==> config.mk <==
export PLATFORM = ihp-sg13g2
export DESIGN_NAME = srg_multicycle_control_flat
export DESIGN_NICKNAME = d
export VERILOG_FILES = /design/src/rtl/srg_multicycle_control_if.sv /design/src/rtl/srg_multicycle_control.sv /design/src/flat_wrapper.sv
export SDC_FILE = /design/constraint.sdc
export NUM_CORES = 1
export LEC_CHECK = 0
export BUFFER_PORTS_ARGS = -buffer_cell sg13g2_buf_2
export CAP_MARGIN = 25
export CORE_MARGIN = 24
export CORE_UTILIZATION = 31
export DETAILED_ROUTE_END_ITERATION = 8
export GPL_ROUTABILITY_DRIVEN = 0
export SLEW_MARGIN = 20
export SYNTH_ARGS = -nofsm -noshare
export SYNTH_HDL_FRONTEND = slang
export SYNTH_SLANG_ARGS = --single-unit
==> constraint.sdc <==
create_clock -name clk -period 0.9 [get_ports clk]
set_input_delay 0.045 -clock clk [delete_from_list [all_inputs] [get_ports clk]]
set_output_delay 0.045 -clock clk [all_outputs]
set_load 0.02 [all_outputs]
==> src/rtl/srg_multicycle_control_if.sv <==
// rtl/srg_multicycle_control_if.sv - control unit <-> datapath signal bundle
interface srg_multicycle_control_if;
    logic [5:0] opcode;
    logic [5:0] funct;
    logic       zero;
    logic       mem_ready;

    logic [2:0] operation_select;
    logic       alu_src_a;
    logic [1:0] alu_src_b;
    logic [1:0] pc_source;
    logic       pc_write;
    logic       pc_write_cond;
    logic       pc_enable;
    logic       i_or_d;
    logic       mem_read;
    logic       mem_write;
    logic       ir_write;
    logic       reg_dst;
    logic       mem_to_reg;
    logic       reg_write;
    logic       illegal;
    logic       instr_done;
    logic [3:0] state;

    modport master (
        input  opcode, funct, zero, mem_ready,
        output operation_select, alu_src_a, alu_src_b, pc_source,
               pc_write, pc_write_cond, pc_enable, i_or_d, mem_read,
               mem_write, ir_write, reg_dst, mem_to_reg, reg_write,
               illegal, instr_done, state
    );

    modport slave (
        output opcode, funct, zero, mem_ready,
        input  operation_select, alu_src_a, alu_src_b, pc_source,
               pc_write, pc_write_cond, pc_enable, i_or_d, mem_read,
               mem_write, ir_write, reg_dst, mem_to_reg, reg_write,
               illegal, instr_done, state
    );
endinterface

==> src/rtl/srg_multicycle_control.sv <==
// rtl/srg_multicycle_control.sv - multicycle MIPS main control Moore FSM
module srg_multicycle_control (
    input  logic                           clk,
    input  logic                           rst,
    srg_multicycle_control_if.master       bus
);

    typedef enum logic [3:0] {
        FETCH  = 4'd0,  DECODE = 4'd1,  MEMADR = 4'd2,  MEMRD  = 4'd3,
        MEMWB  = 4'd4,  MEMWR  = 4'd5,  RTEXEC = 4'd6,  RTWB   = 4'd7,
        BEQ    = 4'd8,  ADDIEX = 4'd9,  ADDIWB = 4'd10, JUMP   = 4'd11
    } state_t;

    localparam logic [2:0] OP_AND   = 3'b000;
    localparam logic [2:0] OP_OR    = 3'b001;
    localparam logic [2:0] OP_ADD   = 3'b010;
    localparam logic [2:0] OP_SUB   = 3'b110;
    localparam logic [2:0] OP_CARRY = 3'b111;

    state_t     state_q, state_d;
    logic [2:0] funct_q;
    logic       illegal_q, done_q;
    logic       illegal_d, done_d;

    logic [2:0] funct_code;
    logic       funct_legal;

    logic       pc_write_raw, mem_read_raw, mem_write_raw, ir_write_raw, reg_write_raw;

    always_comb begin
        funct_code  = OP_AND;
        funct_legal = 1'b1;
        case (bus.funct)
            6'h20:   funct_code = OP_ADD;
            6'h22:   funct_code = OP_SUB;
            6'h24:   funct_code = OP_AND;
            6'h25:   funct_code = OP_OR;
            6'h2A:   funct_code = OP_CARRY;
            default: funct_legal = 1'b0;
        endcase
    end

    always_ff @(posedge clk or posedge rst) begin
        if (rst) begin
            state_q   <= FETCH;
            funct_q   <= 3'b000;
            illegal_q <= 1'b0;
            done_q    <= 1'b0;
        end else begin
            state_q   <= state_d;
            illegal_q <= illegal_d;
            done_q    <= done_d;
            if (state_q == DECODE)
                funct_q <= funct_code;
        end
    end

    always_comb begin
        state_d              = FETCH;
        illegal_d            = 1'b0;
        done_d               = 1'b0;
        bus.operation_select = OP_AND;
        bus.alu_src_a        = 1'b0;
        bus.alu_src_b        = 2'b00;
        bus.pc_source        = 2'b00;
        bus.pc_write_cond    = 1'b0;
        bus.i_or_d           = 1'b0;
        bus.reg_dst          = 1'b0;
        bus.mem_to_reg       = 1'b0;
        pc_write_raw         = 1'b0;
        mem_read_raw         = 1'b0;
        mem_write_raw        = 1'b0;
        ir_write_raw         = 1'b0;
        reg_write_raw        = 1'b0;
        case (state_q)
            FETCH: begin
                mem_read_raw         = 1'b1;
                bus.alu_src_b        = 2'b01;
                bus.operation_select = OP_ADD;
                ir_write_raw         = bus.mem_ready;
                pc_write_raw         = bus.mem_ready;
                state_d              = bus.mem_ready ? DECODE : FETCH;
            end
            DECODE: begin
                bus.alu_src_b        = 2'b11;
                bus.operation_select = OP_ADD;
                case (bus.opcode)
                    6'h23, 6'h2B: state_d = MEMADR;
                    6'h04:        state_d = BEQ;
                    6'h08:        state_d = ADDIEX;
                    6'h02:        state_d = JUMP;
                    6'h00: begin
                        state_d   = funct_legal ? RTEXEC : FETCH;
                        illegal_d = ~funct_legal;
                    end
                    default:      illegal_d = 1'b1;
                endcase
            end
            MEMADR: begin
                bus.alu_src_a        = 1'b1;
                bus.alu_src_b        = 2'b10;
                bus.operation_select = OP_ADD;
                state_d              = (bus.opcode == 6'h23) ? MEMRD : MEMWR;
            end
            MEMRD: begin
                bus.i_or_d   = 1'b1;
                mem_read_raw = 1'b1;
                state_d      = bus.mem_ready ? MEMWB : MEMRD;
            end
            MEMWB: begin
                reg_write_raw  = 1'b1;
                bus.mem_to_reg = 1'b1;
                done_d         = 1'b1;
            end
            MEMWR: begin
                bus.i_or_d    = 1'b1;
                mem_write_raw = 1'b1;
                state_d       = bus.mem_ready ? FETCH : MEMWR;
                done_d        = bus.mem_ready;
            end
            RTEXEC: begin
                bus.alu_src_a        = 1'b1;
                bus.operation_select = funct_q;
                state_d              = RTWB;
            end
            RTWB: begin
                reg_write_raw = 1'b1;
                bus.reg_dst   = 1'b1;
                done_d        = 1'b1;
            end
            BEQ: begin
                bus.alu_src_a        = 1'b1;
                bus.operation_select = OP_SUB;
                bus.pc_source        = 2'b01;
                bus.pc_write_cond    = 1'b1;
                done_d               = 1'b1;
            end
            ADDIEX: begin
                bus.alu_src_a        = 1'b1;
                bus.alu_src_b        = 2'b10;
                bus.operation_select = OP_ADD;
                state_d              = ADDIWB;
            end
            ADDIWB: begin
                reg_write_raw = 1'b1;
                done_d        = 1'b1;
            end
            JUMP: begin
                pc_write_raw  = 1'b1;
                bus.pc_source = 2'b10;
                done_d        = 1'b1;
            end
            default: state_d = FETCH;
        endcase
    end

    // Write enables are gated by reset so an asynchronous abort never lets one glitch high.
    assign bus.pc_write   = pc_write_raw  & ~rst;
    assign bus.mem_read   = mem_read_raw  & ~rst;
    assign bus.mem_write  = mem_write_raw & ~rst;
    assign bus.ir_write   = ir_write_raw  & ~rst;
    assign bus.reg_write  = reg_write_raw & ~rst;
    assign bus.pc_enable  = ~rst & (pc_write_raw | (bus.pc_write_cond & bus.zero));
    assign bus.illegal    = illegal_q;
    assign bus.instr_done = done_q;
    assign bus.state      = state_q;

endmodule

==> src/flat_wrapper.sv <==
// flat-port wrapper written by rule: the top's interface ports become plain ports
module srg_multicycle_control_flat 
  (clk, rst, bus_opcode, bus_funct, bus_zero, bus_mem_ready, bus_operation_select, bus_alu_src_a, bus_alu_src_b, bus_pc_source, bus_pc_write, bus_pc_write_cond, bus_pc_enable, bus_i_or_d, bus_mem_read, bus_mem_write, bus_ir_write, bus_reg_dst, bus_mem_to_reg, bus_reg_write, bus_illegal, bus_instr_done, bus_state);
  srg_multicycle_control_if bus_i ();
  input  logic clk;
  input  logic rst;
  input wire logic [$bits(bus_i.opcode)-1:0] bus_opcode;
  input wire logic [$bits(bus_i.funct)-1:0] bus_funct;
  input wire logic [$bits(bus_i.zero)-1:0] bus_zero;
  input wire logic [$bits(bus_i.mem_ready)-1:0] bus_mem_ready;
  output wire logic [$bits(bus_i.operation_select)-1:0] bus_operation_select;
  output wire logic [$bits(bus_i.alu_src_a)-1:0] bus_alu_src_a;
  output wire logic [$bits(bus_i.alu_src_b)-1:0] bus_alu_src_b;
  output wire logic [$bits(bus_i.pc_source)-1:0] bus_pc_source;
  output wire logic [$bits(bus_i.pc_write)-1:0] bus_pc_write;
  output wire logic [$bits(bus_i.pc_write_cond)-1:0] bus_pc_write_cond;
  output wire logic [$bits(bus_i.pc_enable)-1:0] bus_pc_enable;
  output wire logic [$bits(bus_i.i_or_d)-1:0] bus_i_or_d;
  output wire logic [$bits(bus_i.mem_read)-1:0] bus_mem_read;
  output wire logic [$bits(bus_i.mem_write)-1:0] bus_mem_write;
  output wire logic [$bits(bus_i.ir_write)-1:0] bus_ir_write;
  output wire logic [$bits(bus_i.reg_dst)-1:0] bus_reg_dst;
  output wire logic [$bits(bus_i.mem_to_reg)-1:0] bus_mem_to_reg;
  output wire logic [$bits(bus_i.reg_write)-1:0] bus_reg_write;
  output wire logic [$bits(bus_i.illegal)-1:0] bus_illegal;
  output wire logic [$bits(bus_i.instr_done)-1:0] bus_instr_done;
  output wire logic [$bits(bus_i.state)-1:0] bus_state;
  assign bus_i.opcode = bus_opcode;
  assign bus_i.funct = bus_funct;
  assign bus_i.zero = bus_zero;
  assign bus_i.mem_ready = bus_mem_ready;
  assign bus_operation_select = bus_i.operation_select;
  assign bus_alu_src_a = bus_i.alu_src_a;
  assign bus_alu_src_b = bus_i.alu_src_b;
  assign bus_pc_source = bus_i.pc_source;
  assign bus_pc_write = bus_i.pc_write;
  assign bus_pc_write_cond = bus_i.pc_write_cond;
  assign bus_pc_enable = bus_i.pc_enable;
  assign bus_i_or_d = bus_i.i_or_d;
  assign bus_mem_read = bus_i.mem_read;
  assign bus_mem_write = bus_i.mem_write;
  assign bus_ir_write = bus_i.ir_write;
  assign bus_reg_dst = bus_i.reg_dst;
  assign bus_mem_to_reg = bus_i.mem_to_reg;
  assign bus_reg_write = bus_i.reg_write;
  assign bus_illegal = bus_i.illegal;
  assign bus_instr_done = bus_i.instr_done;
  assign bus_state = bus_i.state;
  srg_multicycle_control u_core (.clk(clk), .rst(rst), .bus(bus_i));
endmodule
==> results of run 1 <==
-- logic make-up after synthesis --
group | count (synthesis) | synth area share [%]
simple gates | 72 | 46.10
compound gates | 24 | 15.84
buf+inv | 13 | 6.963
flops | 9 | 29.17
xor+xnor | 2 | 1.921
-- through the flow --
step	TNS (ns)	cell area, um2	hold WS, ns	util [%]	setup slack [ns]
6_report	-0.7513	2517	0.1084	56.27	-0.1079
5_1_grt	-2.119	2517	0.1141	56.27	-0.1660
4_1_cts	-0.3187	2250	0.08333	50.30	-0.05593
3_5_place_dp	0	1961	0.2653	43.85	0.01228
3_3_place_gp	0	1961	0.2627	43.85	0.02094
2_1_floorplan	0	1519	0.1296	-	0.008568
-- Yosys cell counts --
| master | instances |
|---|---|
| nand2_1 | 11 |
| buf_2 | 4 |
| nor3_1 | 10 |
| nor2b_1 | 2 |
| nor2_1 | 12 |
| buf_1 | 1 |
| a21oi_1 | 9 |
| nand3_1 | 3 |
| or3_1 | 3 |
| a221oi_1 | 2 |
| dfrbpq_1 | 9 |
| nor2b_2 | 2 |
| and3_1 | 3 |
| a22oi_1 | 2 |
| xnor2_1 | 1 |
| nand4_1 | 2 |
| o21ai_1 | 9 |
| a21o_1 | 2 |
| and2_1 | 7 |
| nor4_2 | 3 |
| xor2_1 | 1 |
| inv_1 | 6 |
| nand2b_2 | 1 |
| nor2_2 | 3 |
| nand2b_1 | 7 |
| nand3b_1 | 1 |
| buf_4 | 2 |
| or2_1 | 2 |
-- final timing paths --
kind	slack (ns)	to	depth (start not counted)
max in group asynchronous	0.55	u_core.funct_q[0]$_DFFE_PP0P_	3
setup reg to reg	-0.03	u_core.funct_q[1]$_DFFE_PP0P_	5
min in group asynchronous	0.15	u_core.bus.instr_done$_DFF_PP0_	2
hold reg to reg	0.31	u_core.funct_q[2]$_DFFE_PP0P_	2
hold / removal	0.11	u_core.funct_q[2]$_DFFE_PP0P_	3
setup / recovery	-0.11	bus_operation_select[0]	6
-- worst max-delay path: stages, from the launching register on --
cell and delay, ns:
dfrbpq_2 0.22, buf_8 0.09, nor2_2 0.07, buf_2 0.10, buf_1 0.09, and3_1 0.14
buf_8 0.08
-- cell type report --
| cell class | instances | share of cell area, % |
|---|---|---|
| Multi-Input combinational cell | 98 | 41.53 |
| Timing Repair Buffer | 84 | 37.27 |
| Sequential cell | 9 | 17.81 |
| Clock buffer | 3 | 1.730 |
| Inverter | 6 | 1.442 |
| Clock inverter | 1 | 0.2163 |
-- registers in the layout (all words and copies together), names as in the netlist --
register	flops
u_core.bus.illegal	1
u_core.bus.state	4
u_core.funct_q	3
u_core.bus.instr_done	1
-- layer usage --
metal	track usage, %	up-vias	wire length (um)
Metal1	-	578	-
Metal2	11.58	515	2725
Metal3	6.990	41	2022
Metal4	0	0	338
Metal5	0	-	0
-- repair_timing --
item,in CTS,in global routing
resized for setup,27,19
pin swaps,4,11
setup buffers,13,14
hold endpoints to repair,0,0
setup endpoints to repair,17,24
hold buffers,0,0
-- power by group through the flow --
stage	logic [W]	registers, W	clock network [W]
after detailed placement	0.000408	0.000619	0
after floorplan	0.000227	0.000625	0
after global routing	0.000612	0.000620	0.000250
after global placement	0.000399	0.000618	0
final	0.000564	0.000617	0.000232
after CTS	0.000483	0.000615	0.000235
==> results.md, run 1 <==
### Clock network
* clock slew at the register clock pins of the worst setup and hold paths: 0.05 ns
* insertion delay to the later sink of the worst-skew pair: 0.17 ns
* number of clock sinks: 9
* TritonCTS clock tree: built
* buffer levels on the longest clock path: 2
* total clock buffers created by CTS: 3
* master cell of the clock root buffer: buf_4
* count of H-tree levels built during CTS: 1

### Routing
* number of vias per cell: 5.642
* WL final: 5086 um
* post-detailed-route wirelength per cell: 25.30 um
* DRC violations left: 0
* number of nets with antenna violations after detailed routing: 0
* number of DRC violations after detailed-routing iteration 0: 106
* Via Count: 1134
* First-pass DRT Iterations: 4

### Yosys
* fraction of the yosys area taken by sequential cells: 29.17%
* gate count after technology mapping: 120
* number of distinct library cells after synthesis: 28
* Syn. warnings: 1
* netlist area before placement: 1511 um2
* Yosys top cell area share: 29.17%
* leading post-synthesis cells by cell area: dfrbpq_1 29%, nor3_1 6.0%, nor2_1 5.8%, a21oi_1 5.4%, o21ai_1 5.4%
* post-synth net total: 136
* count of state elements after synthesis: 9
* largest area contributor in the synthesized netlist: dfrbpq_1
* mean instance size in the synthesized netlist: 12.59 um2

### Critical path
* Required @ worst endpoint: 0.85 ns
* kind of end point of the critical path: primary output
* kind of critical path: flop to primary output
* start point of the critical path: u_core.bus.state[0]$_DFF_PP0_
* worst-path maximum fanout: 6
* arrival time of the worst setup path: 0.96 ns
* launching element type of the critical path: flop
* worst r2r src: u_core.bus.state[0]$_DFF_PP0_

### Finish
* fill cell total of the finished layout: 263
* Finished Layout Cells: 201
* net total in the final layout: 218
* most common cell after layout, fill and taps aside: buf_2
* share of layout cells above drive strength 1: 44.28%
* diode count: 0
* synth-to-layout area growth: 66.51%
* commonest cells after routing, fill and taps aside: 39 x buf_2, 30 x buf_1, 13 x buf_8
* area of the multi-input gates: 1045 um2
* sequential cell area: 448.2 um2

### Place
* DP HPWL: 3635 um
* count of buffers inserted at the top-level ports: 39
* instance count after placement with tap cells included: 171

### Pwr
* static leakage: 142.7 nW
* overall power: 0.001413 W
* Comb power frac: 39.9%
* clock group share of total power: 16.4%
* power density over the cells: 561.7 nW/um2
* cell-internal power: 0.001003 W
* sequential cell fraction of total power: 43.7%
* Psw: 0.0004103 W
* VDD IR max: 2511 uV
* switching part of the total: 29.03%

### Min path
* Hold Crit Start: bus_funct[1]
* worst hold-check path type: primary input to flop

### GRT
* pin count of the biggest net entering global routing: 9
* number of antenna violations at the first check in global routing: 0
* total overflow reported by the global router: 0
* GRT Resource Usage Total: 4.509%
* global-route wire length before repair: 7120 um
* via count of the first global-routing pass: 1125

### Floorplan
* initial core utilization: 33.79%
* vertical extent of the die: 117.8 um
* horizontal extent of the die: 117.8 um
* area of the core: 4473 um2
* Total Die Area: 13880 um2
* Top Ports: 40
* # Taps: 0
* Rows: 17

### Timing
* Max-Slew Margin vs Limit: 91.93%
* unrepaired setup endpoints after global routing: yes
* number of pins exceeding their max-slew limit in the final report: 0
* Setup violations, final: 19
* number of max-fanout violations in the final report: 0
* final critical-path required period: 1.008 ns
* number of endpoints with negative hold slack in the final report: 0
* worst clock skew: 0.005015 ns
* peak clock frequency supported by timing: 992.2 MHz
* post-route setup slack: -0.1079 ns
* Worst-Margin Slew: 0.2023 ns
* final worst path period share: 112.0%

### Job
* max_cap viols: 0

### Status
* violated checks: negative setup slack
* run status: finished with violations

(Power assumes the default switching activity.)
==> run 2, diff against run 1 <==
clock period = 1.2 ns   (was 0.9 ns; I/O delays follow)
==> run 2 against run 1 <==
Net effect: the flow now finishes without violations; final area shrank 23%; sequential power down 26%; clock skew is 0.0019 ns higher; sequential share of layout area is 5.2 points higher.
==> results.md, run 2 (synthesis results as in run 1) <==
### GRT
* global-route track usage on Metal3: 6.605%
* global-route wire length before repair: 6235 um
* Metal2 GRT Util: 9.668%
* total overflow reported by the global router: 0
* pin count of the biggest net entering global routing: 9
* GRT Resource Usage Total: 3.983%
* GRT busiest layer: Metal2
* number of antenna violations at the first check in global routing: 0
* via count of the first global-routing pass: 962
* Metal4 layer usage reported by global route: 0%

### Floorplan
* Rows: 17
* Total Die Area: 13880 um2
* vertical extent of the die: 117.8 um
* initial core utilization: 33.79%
* area of the core: 4473 um2
* # Taps: 0
* Top Ports: 40
* horizontal extent of the die: 117.8 um

### Timing
* number of pins exceeding their max-slew limit in the final report: 0
* Worst-Margin Slew: 0.2107 ns
* peak clock frequency supported by timing: 880.3 MHz
* final critical-path required period: 1.136 ns
* final worst path period share: 94.66%
* number of endpoints with negative hold slack in the final report: 0
* WHS: 0.08007 ns
* post-route setup slack: 0.06405 ns
* worst clock skew: 0.006932 ns
* setup tns final: 0 ns
* number of max-fanout violations in the final report: 0
* unrepaired setup endpoints after global routing: no
* Setup violations, final: 0
* Max-Slew Margin vs Limit: 91.60%

### Critical path
* delay of the slowest cell on the worst path: 0.22 ns
* CP max-delay cell: dfrbpq_2
* worst-path maximum fanout: 8
* kind of critical path: flop to primary output
* cell-by-cell listing of the critical path: buf_2 -> or2_1 -> nor3_1 -> a21oi_1 -> nor3_1 -> buf_2
* setup slack of the most critical reg-to-reg path: 0.21 ns
* kind of end point of the critical path: primary output
* arrival time of the worst setup path: 1.08 ns
* launching element type of the critical path: flop
* Required @ worst endpoint: 1.14 ns

### Finish
* share of layout cells above drive strength 1: 34.94%
* fill cell total of the finished layout: 306
* commonest cells after routing, fill and taps aside: 42 x buf_2, 12 x nor2_1, 11 x nand2_1
* number of flip-flops in the largest register: 4
* synth-to-layout area growth: 27.85%
* most common cell after layout, fill and taps aside: buf_2
* Design Area, Final: 1932 um2
* diode count: 0
* net total in the final layout: 183

### Clock network
* clock slew at the register clock pins of the worst setup and hold paths: 0.04 ns
* TritonCTS clock tree: built
* number of clock sinks: 9
* total clock buffers created by CTS: 3
* master cell of the clock root buffer: buf_4
* count of H-tree levels built during CTS: 1
* number of hold buffers added after cts: 0
* buffer levels on the longest clock path: 2
* insertion delay to the later sink of the worst-skew pair: 0.17 ns

### Place
* Setup WS pre-CTS: 0.1969 ns
* DP HPWL: 3480 um
* count of buffers inserted at the top-level ports: 39
* placed instance area: 1867 um2

### Routing
* post-detailed-route wirelength per cell: 24.13 um
* number of DRC violations after detailed-routing iteration 0: 53
* number of vias per cell: 5.669
* DRC violations left: 0
* WL final: 4006 um
* number of nets with antenna violations after detailed routing: 0
* First-pass DRT Iterations: 4
* Via Count: 941

### Pwr
* power density over the cells: 466.3 nW/um2
* static leakage: 164.5 nW
* overall power: 0.0009010 W
* VDD IR max: 4876 uV

### Status
* run status: finished, final reports clean

### Min path
* worst hold-check path type: primary input to flop

### Job
* max_cap viols: 0

run 2: cell types whose count changed in the layout (fill, tap and decap cells not counted), moves of 3 or more:
cell     previous run  this run
nor2_1              9        12
nor3_2              5         0
nor3_1              5        10
buf_8              13         0
a21oi_2             3         0
a21oi_1             6         9
buf_1              30         7
and2_2              3         0
and2_1              4         7
buf_2              39        42
nor2_2              6         3
run 2: per-layer routing:
metal	up-vias	wire length, um
Metal2	418	2152
Metal1	510	-
Metal5	-	0
Metal4	0	30
Metal3	13	1824
run 2: power by group:
group          switching (W)  internal (W)
logic               0.000166      0.000112
registers          0.0000135      0.000444
clock network      0.0000724     0.0000942
total               0.000252      0.000649
run 2: critical path, delay by kind of cell, from the launching register on:
kind,cells,cell delay [ns]
AO/OA/AOI/OAI,1,0.06
AND/OR/NAND/NOR,3,0.37
buffers and inverters,2,0.26
flip-flops,1,0.22
run 2: path summary, 6_finish.rpt:
check | start | to | cells past startpoint
max in group asynchronous | rst | u_core.bus.instr_done$_DFF_PP0_ | 3
setup / recovery | u_core.bus.state[3]$_DFF_PP0_ | bus_pc_enable | 6
setup reg to reg | u_core.bus.state[2]$_DFF_PP0_ | u_core.funct_q[2]$_DFFE_PP0P_ | 5
min in group asynchronous | rst | u_core.bus.state[1]$_DFF_PP0_ | 2
hold / removal | bus_funct[1] | u_core.funct_q[2]$_DFFE_PP0P_ | 3
hold reg to reg | u_core.funct_q[1]$_DFFE_PP0P_ | u_core.funct_q[1]$_DFFE_PP0P_ | 2
run 2: stage by stage:
step	cells	utilization, %
finish	166	43.20
detailed placement	162	41.74
global placement	162	41.74
CTS	166	42.88
global route	166	43.20
floorplan	120	-
run 2: repair_timing:
action	in CTS	in global routing
setup buffers	0	0
pin swaps	0	1
setup endpoints to repair	1	5
gates resized for setup	1	5
gates cloned	0	0
run 2: area by class of cell:
class	instances	area, um2	area share, %
multi-input combinational	98	974.3	50.42
sequential	9	444.5	23.00
timing repair buffer	49	431.8	22.35
clock buffer	3	43.55	2.254
inverter	6	32.66	1.690
clock inverter	1	5.443	0.2817
==> run 3, diff against run 2 <==
CORE_AREA = 24 24 87 90   (was unset)
CORE_MARGIN = unset   (was 24)
CORE_UTILIZATION = unset   (was 31)
DIE_AREA = 0 0 111 114   (was unset)
PLACE_DENSITY = 0.65   (was unset)
==> run 3 against run 2 <==
Net effect: clock skew decreased by 0.0048 ns; first-iteration DRC count rose by 43%; routed wire length down 0.90%; critical endpoint is now bus_ir_write; total power is 6.1% lower; largest cell class unchanged; setup slack improved by 0.031 ns; final cell count is 2.4% higher; register-to-register slack improved by 0.02 ns; critical path type unchanged; clock-buffer cell count stayed put; die area shrank 8.9%; clock power is 32% lower; global-route usage increased by 0.52 points.
==> results.md, run 3 (synthesis results as in run 1) <==
### GRT
* number of antenna violations at the first check in global routing: 0
* global-route wire length before repair: 6379 um
* GRT Resource Usage Total: 4.503%
* via count of the first global-routing pass: 1008
* pin count of the biggest net entering global routing: 9
* total overflow reported by the global router: 0

### Timing
* Max-Slew Margin vs Limit: 91.18%
* number of pins exceeding their max-slew limit in the final report: 0
* number of endpoints with negative hold slack in the final report: 0
* final worst path period share: 92.12%
* final critical-path required period: 1.105 ns
* Setup violations, final: 0
* Worst-Margin Slew: 0.2212 ns
* peak clock frequency supported by timing: 904.6 MHz
* unrepaired setup endpoints after global routing: no
* setup tns final: 0 ns
* number of max-fanout violations in the final report: 0
* worst clock skew: 0.002109 ns

### Finish
* diode count: 0
* share of layout cells above drive strength 1: 31.76%
* number of flip-flops in the largest register: 4
* net total in the final layout: 187
* Design Area, Final: 1938 um2
* commonest cells after routing, fill and taps aside: 44 x buf_2, 12 x nor2_1, 12 x buf_1
* area of the multi-input gates: 972.5 um2
* synth-to-layout area growth: 28.21%
* most common cell after layout, fill and taps aside: buf_2
* Finished Layout Cells: 170
* sequential cell area: 440.9 um2
* fill cell total of the finished layout: 236

### Floorplan
* # Taps: 0
* horizontal extent of the die: 111 um
* area of the core: 3803 um2
* initial core utilization: 39.74%
* Total Die Area: 12650 um2
* Top Ports: 40
* Rows: 16
* vertical extent of the die: 114 um

### Pwr
* power density over the cells: 436.6 nW/um2
* VDD IR max: 3113 uV
* static leakage: 124.2 nW

### Critical path
* WP depth: 5
* kind of cell adding the most delay to the critical path: buffers and inverters
* delay of the slowest cell on the worst path: 0.23 ns
* Worst R2R Path Depth: 6
* Required @ worst endpoint: 1.14 ns
* Critical Path Most Common Cell: buf_1
* CP max-delay cell: dfrbpq_1
* worst-path maximum fanout: 6
* CP bufs+invs: 3
* launching element type of the critical path: flop
* kind of critical path: flop to primary output
* cell-by-cell listing of the critical path: buf_1 -> buf_1 -> nor3_1 -> and3_1 -> buf_2
* arrival time of the worst setup path: 1.05 ns
* kind of end point of the critical path: primary output

### Clock network
* count of H-tree levels built during CTS: 1
* buffer levels on the longest clock path: 2
* TritonCTS clock tree: built
* master cell of the clock root buffer: buf_2
* total clock buffers created by CTS: 3
* clock slew at the register clock pins of the worst setup and hold paths: 0.05 ns
* number of hold buffers added after cts: 0
* number of clock sinks: 9
* insertion delay to the later sink of the worst-skew pair: 0.16 ns

### Job
* max_cap viols: 0

### Routing
* wire length on Metal2: 2431 um
* First-pass DRT Iterations: 4
* number of nets with antenna violations after detailed routing: 0
* DRC violations left: 0
* number of DRC violations after detailed-routing iteration 0: 76
* WL final: 3970 um
* number of vias per cell: 5.665
* Max Used Layer: Metal4
* Metal4 wire length: 47 um
* post-detailed-route wirelength per cell: 23.35 um
* Via Count: 963
* Metal3 WL: 1490 um

### Place
* instance count after placement with tap cells included: 163
* placed instance area: 1872 um2
* count of buffers inserted at the top-level ports: 39
* DP HPWL: 3402 um

### Status
* run status: finished, final reports clean

### Min path
* worst hold-check path type: primary input to flop
* Min-Delay Path Depth: 3

## run 3: cell types whose count changed in the layout (fill, tap and decap cells not counted)
cell      before  now
nor3_2         0    1
buf_1          7   12
buf_4          3    0
nor2b_1        1    2
nor2b_2        3    2
dfrbpq_2       2    0
nand2b_1       6    7
nor3_1        10    9
nand2b_2       2    1
buf_2         42   44
dfrbpq_1       7    9
## run 3: cell type report
class | count | area share (%)
Multi-Input combinational cell | 98 | 50.19
Sequential cell | 9 | 22.75
Timing Repair Buffer | 53 | 23.69
Clock inverter | 1 | 0.2809
Clock buffer | 3 | 1.404
Inverter | 6 | 1.685
## run 3: worst reg2reg max path: stages (launching register included)
cell and delay [ns]:
dfrbpq_1 0.25, buf_2 0.14, nor2b_1 0.15, nand3_1 0.09
a21oi_1 0.09, a221oi_1 0.05, nor2_1 0.07
## run 3: timing repair
action                     in CTS  in global routing
gates resized for setup         0                  3
setup buffers                   0                  3
setup endpoints to repair       0                  4
## run 3: path summary, 6_finish.rpt
path                                              endpoint  slack [ns]                          start
setup / recovery                              bus_ir_write        0.09  u_core.bus.state[3]$_DFF_PP0_
hold / removal               u_core.funct_q[2]$_DFFE_PP0P_        0.11                   bus_funct[1]
setup reg to reg             u_core.bus.state[0]$_DFF_PP0_        0.23  u_core.bus.state[0]$_DFF_PP0_
hold reg to reg              u_core.funct_q[0]$_DFFE_PP0P_        0.29  u_core.funct_q[0]$_DFFE_PP0P_
max in group asynchronous    u_core.funct_q[1]$_DFFE_PP0P_        0.75                            rst
min in group asynchronous  u_core.bus.instr_done$_DFF_PP0_        0.16                            rst
## run 3: per-stage QoR
step / util (%) / setup slack [ns] / power [W] / hold slack, ns
after floorplan: - / 0.2406 / 0.0006372 / 0.1683
after global placement: 49.24 / 0.2262 / 0.0007323 / 0.2666
after detailed placement: 49.24 / 0.2156 / 0.0007356 / 0.2781
after CTS: 50.10 / 0.06331 / 0.0008491 / 0.1099
after global routing: 50.95 / 0.004072 / 0.0008922 / 0.1294
final: 50.95 / 0.09460 / 0.0008460 / 0.1139
## run 3: per-layer routing
layer | up-vias | global-route usage (%)
Metal5 | - | 0
Metal2 | 435 | 12.80
Metal3 | 12 | 6.138
Metal1 | 516 | -
Metal4 | 0 | 0
## run 3: where the power goes
| group | internal (W) | switching, W |
|---|---|---|
| sequential | 0.000441 | 0.0000148 |
| clock | 0.0000521 | 0.0000622 |
| combinational | 0.000112 | 0.000163 |
